### src/rtl/alu_operand_stage.sv
// Registered operand-select stage feeding the ALU: forwarding, operand muxing and a
// 2-entry (main + skid) valid/ready buffer so the ALU sees flop outputs at 1 op/cycle.
module alu_operand_stage #(
   parameter int XLEN       = 32,
   parameter int REG_ADDR_W = 5
) (
   input  logic                  clk,
   input  logic                  rst,
   input  logic                  in_valid,
   output logic                  in_ready,
   input  logic [REG_ADDR_W-1:0] rs1_addr,
   input  logic [REG_ADDR_W-1:0] rs2_addr,
   input  logic [XLEN-1:0]       rs1_data,
   input  logic [XLEN-1:0]       rs2_data,
   input  logic [XLEN-1:0]       imm,
   input  logic [XLEN-1:0]       pc,
   input  logic [1:0]            op1_sel,
   input  logic [1:0]            op2_sel,
   input  logic [3:0]            alu_sel_in,
   input  logic [REG_ADDR_W-1:0] rd_addr_in,
   input  logic                  wb_en,
   input  logic [REG_ADDR_W-1:0] wb_addr,
   input  logic [XLEN-1:0]       wb_data,
   output logic                  out_valid,
   input  logic                  out_ready,
   output logic [XLEN-1:0]       op1,
   output logic [XLEN-1:0]       op2,
   output logic [3:0]            aluSel,
   output logic [REG_ADDR_W-1:0] rd_addr
);

   typedef struct packed {
      logic [XLEN-1:0]       op1;
      logic [XLEN-1:0]       op2;
      logic [3:0]            alu_sel;
      logic [REG_ADDR_W-1:0] rd;
   } entry_t;

   entry_t          main_q;
   entry_t          skid_q;
   entry_t          new_entry;
   logic            main_valid;
   logic            skid_valid;
   logic            accept;
   logic            xfer;
   logic [XLEN-1:0] src1;
   logic [XLEN-1:0] src2;

   logic main_load_skid;
   logic main_load_new;
   logic skid_load_new;
   logic main_valid_next;
   logic skid_valid_next;

   assign accept = in_valid && in_ready;
   assign xfer   = main_valid && out_ready;

   // Forwarding only applies to the incoming op; x0 is hardwired zero and never forwarded.
   always_comb begin
      src1 = rs1_data;
      src2 = rs2_data;
      if (wb_en && (wb_addr == rs1_addr) && (rs1_addr != '0)) begin
         src1 = wb_data;
      end
      if (wb_en && (wb_addr == rs2_addr) && (rs2_addr != '0)) begin
         src2 = wb_data;
      end
   end

   always_comb begin
      new_entry         = '0;
      new_entry.alu_sel = alu_sel_in;
      new_entry.rd      = rd_addr_in;
      case (op1_sel)
         2'd0:    new_entry.op1 = src1;
         2'd1:    new_entry.op1 = pc;
         default: new_entry.op1 = '0;
      endcase
      case (op2_sel)
         2'd0:    new_entry.op2 = src2;
         2'd1:    new_entry.op2 = imm;
         2'd2:    new_entry.op2 = XLEN'(4);
         default: new_entry.op2 = '0;
      endcase
   end

   // The skid entry is older than anything arriving now, so it always refills main first.
   always_comb begin
      main_load_skid  = 1'b0;
      main_load_new   = 1'b0;
      skid_load_new   = 1'b0;
      main_valid_next = main_valid;
      skid_valid_next = skid_valid;
      if (!main_valid || xfer) begin
         if (skid_valid) begin
            main_load_skid  = 1'b1;
            main_valid_next = 1'b1;
            skid_load_new   = accept;
            skid_valid_next = accept;
         end else begin
            main_load_new   = accept;
            main_valid_next = accept;
         end
      end else if (accept) begin
         skid_load_new   = 1'b1;
         skid_valid_next = 1'b1;
      end
   end

   always_ff @(posedge clk) begin
      if (rst) begin
         main_q     <= '0;
         skid_q     <= '0;
         main_valid <= 1'b0;
         skid_valid <= 1'b0;
         in_ready   <= 1'b0;
      end else begin
         if (main_load_skid) begin
            main_q <= skid_q;
         end else if (main_load_new) begin
            main_q <= new_entry;
         end
         if (skid_load_new) begin
            skid_q <= new_entry;
         end
         main_valid <= main_valid_next;
         skid_valid <= skid_valid_next;
         in_ready   <= !skid_valid_next;
      end
   end

   assign out_valid = main_valid;
   assign op1       = main_q.op1;
   assign op2       = main_q.op2;
   assign aluSel    = main_q.alu_sel;
   assign rd_addr   = main_q.rd;

endmodule

### config.mk
export PLATFORM = asap7
export DESIGN_NAME = alu_operand_stage
export DESIGN_NICKNAME = d
export VERILOG_FILES = /design/src/rtl/alu_operand_stage.sv
export SDC_FILE = /design/constraint.sdc
export NUM_CORES = 1
export LEC_CHECK = 0
export ABC_AREA = 1
export BUFFER_PORTS_ARGS = -buffer_cell BUFx2_ASAP7_75t_R
export CAP_MARGIN = 20
export CORE_MARGIN = 1.2
export CORE_UTILIZATION = 60
export CORNER = TC
export DETAILED_ROUTE_END_ITERATION = 8
export PLACE_DENSITY = 0.91
export SLEW_MARGIN = 20
export SYNTH_ARGS = -nofsm -noshare
export SYNTH_HDL_FRONTEND = slang
export SYNTH_SLANG_ARGS = --single-unit
### constraint.sdc
# times in ps, capacitances in fF
create_clock -name clk -period 550 [get_ports clk]
set_input_delay 27.5 -clock clk [delete_from_list [all_inputs] [get_ports clk]]
set_output_delay 27.5 -clock clk [all_outputs]
set_load 5 [all_outputs]
======== Word level (Yosys, flattened, before mapping) ========
Cells that the tools add are included.
word-level totals
  register bits after elaboration ......... 149
  input port bits ......................... 193
  output and inout port bits .............. 75
  word-level logic and storage cells ...... 46
operators by class
  eq/ne operators ......................... 5
  multiplexer cells ....................... 16
  reduce and logical (&&, ||, !) cells .... 14
operators with widths
  operator            number
  $mux 73             2
  $pmux 32 s3         1
  $mux 32             2
  $pmux 32 s2         1
  $eq 5x5->1          2
  $mux 1              10
  $reduce_bool 5->1   2
  $logic_and 1x1->1   6
  $eq 2x1->1 const B  2
  $logic_not 2->1     2
  $eq 2x2->1 const B  1
  $logic_not 1->1     2
  $reduce_bool 2->1   1
  $logic_or 1x1->1    1

======== Logic depth before layout (Yosys ltp) ========
  depth after elaboration ................. 7
  gate-level depth with buffers ........... 11

======== Least setup slack after synthesis ========
OpenSTA, ideal clock, no wires.
  kind .................................... register to register
  start ................................... register in_ready
  end ..................................... register main_valid, in the netlist out_valid
  library setup time ...................... 18.8 ps
  data arrival time ....................... 245.5 ps
  data required time ...................... 531.2 ps
  slack ................................... 285.6 ps
  stages on the path, launching flop included .. 9
  clock period less this slack ............ 264.4 ps
  cell sequence ........................... DFFHQNx1 -> INVx1 -> NAND2x1 -> AO21x1 -> BUFx3 -> INVx2 -> BUFx3 -> BUFx3 -> OA21x2
on the way
  longest elaborated chain between the ends .. 2
RTL lines
  element                   line  text
  start: declaration        10    output logic in_ready,
  start signal: assignment  128   in_ready <= !skid_valid_next;
  $logic_and 1x1->1         55    assign accept = in_valid && in_ready;
  $mux 1                    95    if (skid_valid) begin
  end signal: assignment    126   main_valid <= main_valid_next;
  end: declaration          42    logic main_valid;
Every way passes these cells.
A chain may end at the register's enable or synchronous reset.

======== Worst setup path after layout ========
  start ................................... register main_valid, in the netlist out_valid
  end ..................................... register main_q, in the netlist op2[12]
on the way
  longest elaborated chain between the ends .. 4
RTL lines
  element                                                      line    text
  $logic_not 1->1 / $logic_and 1x1->1 (equally long branches)  94, 56
  $logic_or 1x1->1 *                                           94      if (!main_valid || xfer) begin
  $mux 1                                                       94
  $mux 73 / $reduce_bool 2->1 (equally long branches)          n/a
  end signal: assignment                                       119     main_q <= skid_q;
  end signal: assignment                                       121     main_q <= new_entry;
  end: declaration                                             39      entry_t main_q;
Every way passes the cells marked *; elsewhere a longest branch is shown, timed or not.

==> results.sh <==
export IMPL_grt_setup_unrepaired="false"
export IMPL_setup_failing_eps_final=0
export IMPL_proportion_of_synthesized_chip_area_in_sequential_cells_pct=28.7
export IMPL_antenna_diode_count=0
export IMPL_worstReg2RegStart="out_valid$_SDFFE_PP0P_"
export IMPL_grt_start_max_net_pins=107
export IMPL_final_seq_area_um2=43.4
export IMPL_maxSlewHeadroom_pct=-13.4
export IMPL_class_of_the_most_critical_hold_timing_path="in -> reg"
export IMPL_groute_usage_overall_pct=14.0
export IMPL_timing_setup_tns_ps=0
export IMPL_yosys_register_bits=149
export IMPL_maxCapViolCount=0
export IMPL_post_synth_num_cell_types=26
export IMPL_post_drt_via_cell_ratio=7.24
export IMPL_fp_dieH_um=18.3
export IMPL_required_ps=616
export IMPL_postLayoutSetupSlackWorst_ps=142
export IMPL_ys_warnings_count=1
export IMPL_design_power_total_mw=0.870
export IMPL_first_global_vias=12032
export IMPL_pre_cts_ws_ps=196
export IMPL_grt_first_pass_wirelength_um=6120
export IMPL_synth_largest_area_cell="DFFHQNx1_ASAP7_75t_R"
export IMPL_synthesis_area_per_instance_um2=0.123
export IMPL_cts_hold_buffers_added=160
export IMPL_synth_top_area_share_pct=28.7
export IMPL_postRouteWirelength_um=3960
export IMPL_cts_max_level=4
export IMPL_clock_root_buffer="BUFx4_ASAP7_75t_R"
export IMPL_final_min_period_over_clock_period_pct=74.1
export IMPL_end_kind="flop"
export IMPL_synthesis_area_um2=151
export IMPL_pin_count=268
export IMPL_critPathLaunchType="flop"
export IMPL_power_leakage_nw=163
export IMPL_clock_tree_buffer_depth=2
export IMPL_clock_sink_count=149
export IMPL_detailedRoute_firstIterationViolations=325
export IMPL_fin_cells=1732
export IMPL_first_pass_iters=4
export IMPL_crit_start="out_valid$_SDFFE_PP0P_"
export IMPL_worstPathArrival_ps=473
export IMPL_globalRouteOverflowTotal=0
export IMPL_post_cts_gate_resize_count=0
export IMPL_startpoint_of_the_tightest_hold_check_path="wb_data[1]"
export IMPL_asyncSetResetFlopFracSynth_pct=0
export IMPL_final_setup_skew_ps=6.74
export IMPL_drcViolationCount=0
export IMPL_area_delta_synth_final_pct=20.7
export IMPL_share_of_final_layout_standard_cells_stronger_than_drive_strength_1_pct=39.0
export IMPL_hold_viol_final=0
export IMPL_yosys_cell_count_top_type="NAND2x1_ASAP7_75t_R"
export IMPL_ant_nets=0
export IMPL_outcome="finished, violations left"
export IMPL_failed_checks="max-slew violations"
export IMPL_cts_buffers=17
export IMPL_clock_latency_ps=86
export IMPL_placedInstanceArea_um2=164
export IMPL_timing_final_crit_period_ps=408
export IMPL_die_area_um2=334
export IMPL_vdd_drop_max_v=0.00262
export IMPL_synth_top_cells_by_count="NAND2x1_ASAP7_75t_R (198), OAI21x1_ASAP7_75t_R (196), INVx1_ASAP7_75t_R (190), AOI21x1_ASAP7_75t_R (150), DFFHQNx1_ASAP7_75t_R (149)"
export IMPL_postSynthCellCount=1232
export IMPL_synth_area_leaders="DFFHQNx1_ASAP7_75t_R (29%), OAI21x1_ASAP7_75t_R (15%), AOI21x1_ASAP7_75t_R (12%), NAND2x1_ASAP7_75t_R (11%), OA21x2_ASAP7_75t_R (8.6%)"
export IMPL_cell_area_after_layout_um2=183
export IMPL_power_density_nw_per_um2=4770
export IMPL_post_cts_repair_setup_buffers=0
export IMPL_initial_core_util_pct=61.1
export IMPL_report_final_slew_viol_count=53
export IMPL_multiInputGateArea_um2=86.8
export IMPL_die_width_um=18.3
export IMPL_synth_fp_nets=1425
export IMPL_cts_reportedPaths_clkPinSlew_ps=17
export IMPL_most_instantiated_flip_flop_cell_in_the_synthesis_netlist="DFFHQNx1_ASAP7_75t_R"
export IMPL_fill_cells=1080
export IMPL_gp_congestion=0.602
export IMPL_timing_worst_slew_pin_value_ps=363
export IMPL_port_buffer_count=267
export IMPL_path_class="reg -> reg"
export IMPL_routed_via_count=12548
export IMPL_row_count=58
export IMPL_finalNetCount=1796
export IMPL_wl_per_cell_um=2.29
export IMPL_crit_fanout=47
export IMPL_max_freq_mhz=2450
export IMPL_dp_hpwl_um=2580
export IMPL_place_detailed_instances=1529
export IMPL_floorplan_core_area_um2=248
export IMPL_cts_tree="done"
==> kinds of logic after synthesis <==
family	Yosys count	share of synthesized area, %
simple gates	279	19.4
buf+inv	294	13.9
xor+xnor	4	0.424
compound gates	506	37.5
flops	149	28.7
==> stage by stage <==
step	hold slack, ps	utilization, %
3_5_place_dp	53.5	66.0
6_report	1.06	73.7
5_1_grt	0.675	73.7
3_3_place_gp	52.9	66.0
4_1_cts	0.0896	72.9
2_1_floorplan	34.2	-
==> registers in the layout, indices dropped and copies added (netlist names) <==
signal	flops
op1	32
skid_q	73
rd_addr	5
out_valid	1
aluSel	4
in_ready	1
skid_valid	1
op2	32
==> area by class of cell <==
type                            instances  area share (%)
Multi-Input combinational cell        789            47.5
Clock buffer                           24            2.55
Inverter                              193            4.67
Timing Repair Buffer                  453            19.2
Tap cell                              116            1.85
Sequential cell                       149            23.8
Clock inverter                          8           0.407
==> final timing paths <==
kind	endpoint	slack, ps	depth (start not counted)
hold / removal	op2[1]$_SDFFE_PP0P_	1	5
setup reg to reg	op2[12]$_SDFFE_PP0P_	142	7
hold reg to reg	skid_q[8]$_SDFFE_PP0P_	66	2
setup / recovery	op2[12]$_SDFFE_PP0P_	142	7
==> cells in the final DEF, fill, tap and decap left out, drive strengths merged <==
cell,Yosys,routed
BUF,101,477
NAND2,201,201
INV,193,201
OAI21,196,196
AOI21,150,150
DFFHQN,149,149
OA21,127,127
NOR3,64,64
AO21,22,22
NOR2,13,13
AO22,9,9
XOR2,4,4
AOI22,2,2
AND2,1,1
==> power by group <==
part | internal (mW) | switching, mW
Sequential | 0.336 | 0.00433
Clock | 0.181 | 0.137
Combinational | 0.0838 | 0.127
Total | 0.602 | 0.269
==> worst max-delay path, cell delays in order (launching register included) <==
cell and delay, ps:
DFFHQNx1_ASAP7_75t_R 58, NOR2x1_ASAP7_75t_R 33, AO21x2_ASAP7_75t_R 64, BUFx6f_ASAP7_75t_R 55, BUFx24_ASAP7_75t_R 58, AOI21x1_ASAP7_75t_R 32, OAI21x1_ASAP7_75t_R 21, AOI21x1_ASAP7_75t_R 14
==> layer usage <==
metal	GRT usage, %	share of wire (%)	vias to the layer above	routed length [um]
M7	0	0	-	0
M6	0	0.076	0	3
M5	6.48	7.1	2	281
M4	4.80	13	234	524
M3	27.2	47	1029	1870
M2	30.1	32	6547	1280
M1	-	-	4736	-
No activity file was read; power rests on OpenSTA's default activity.
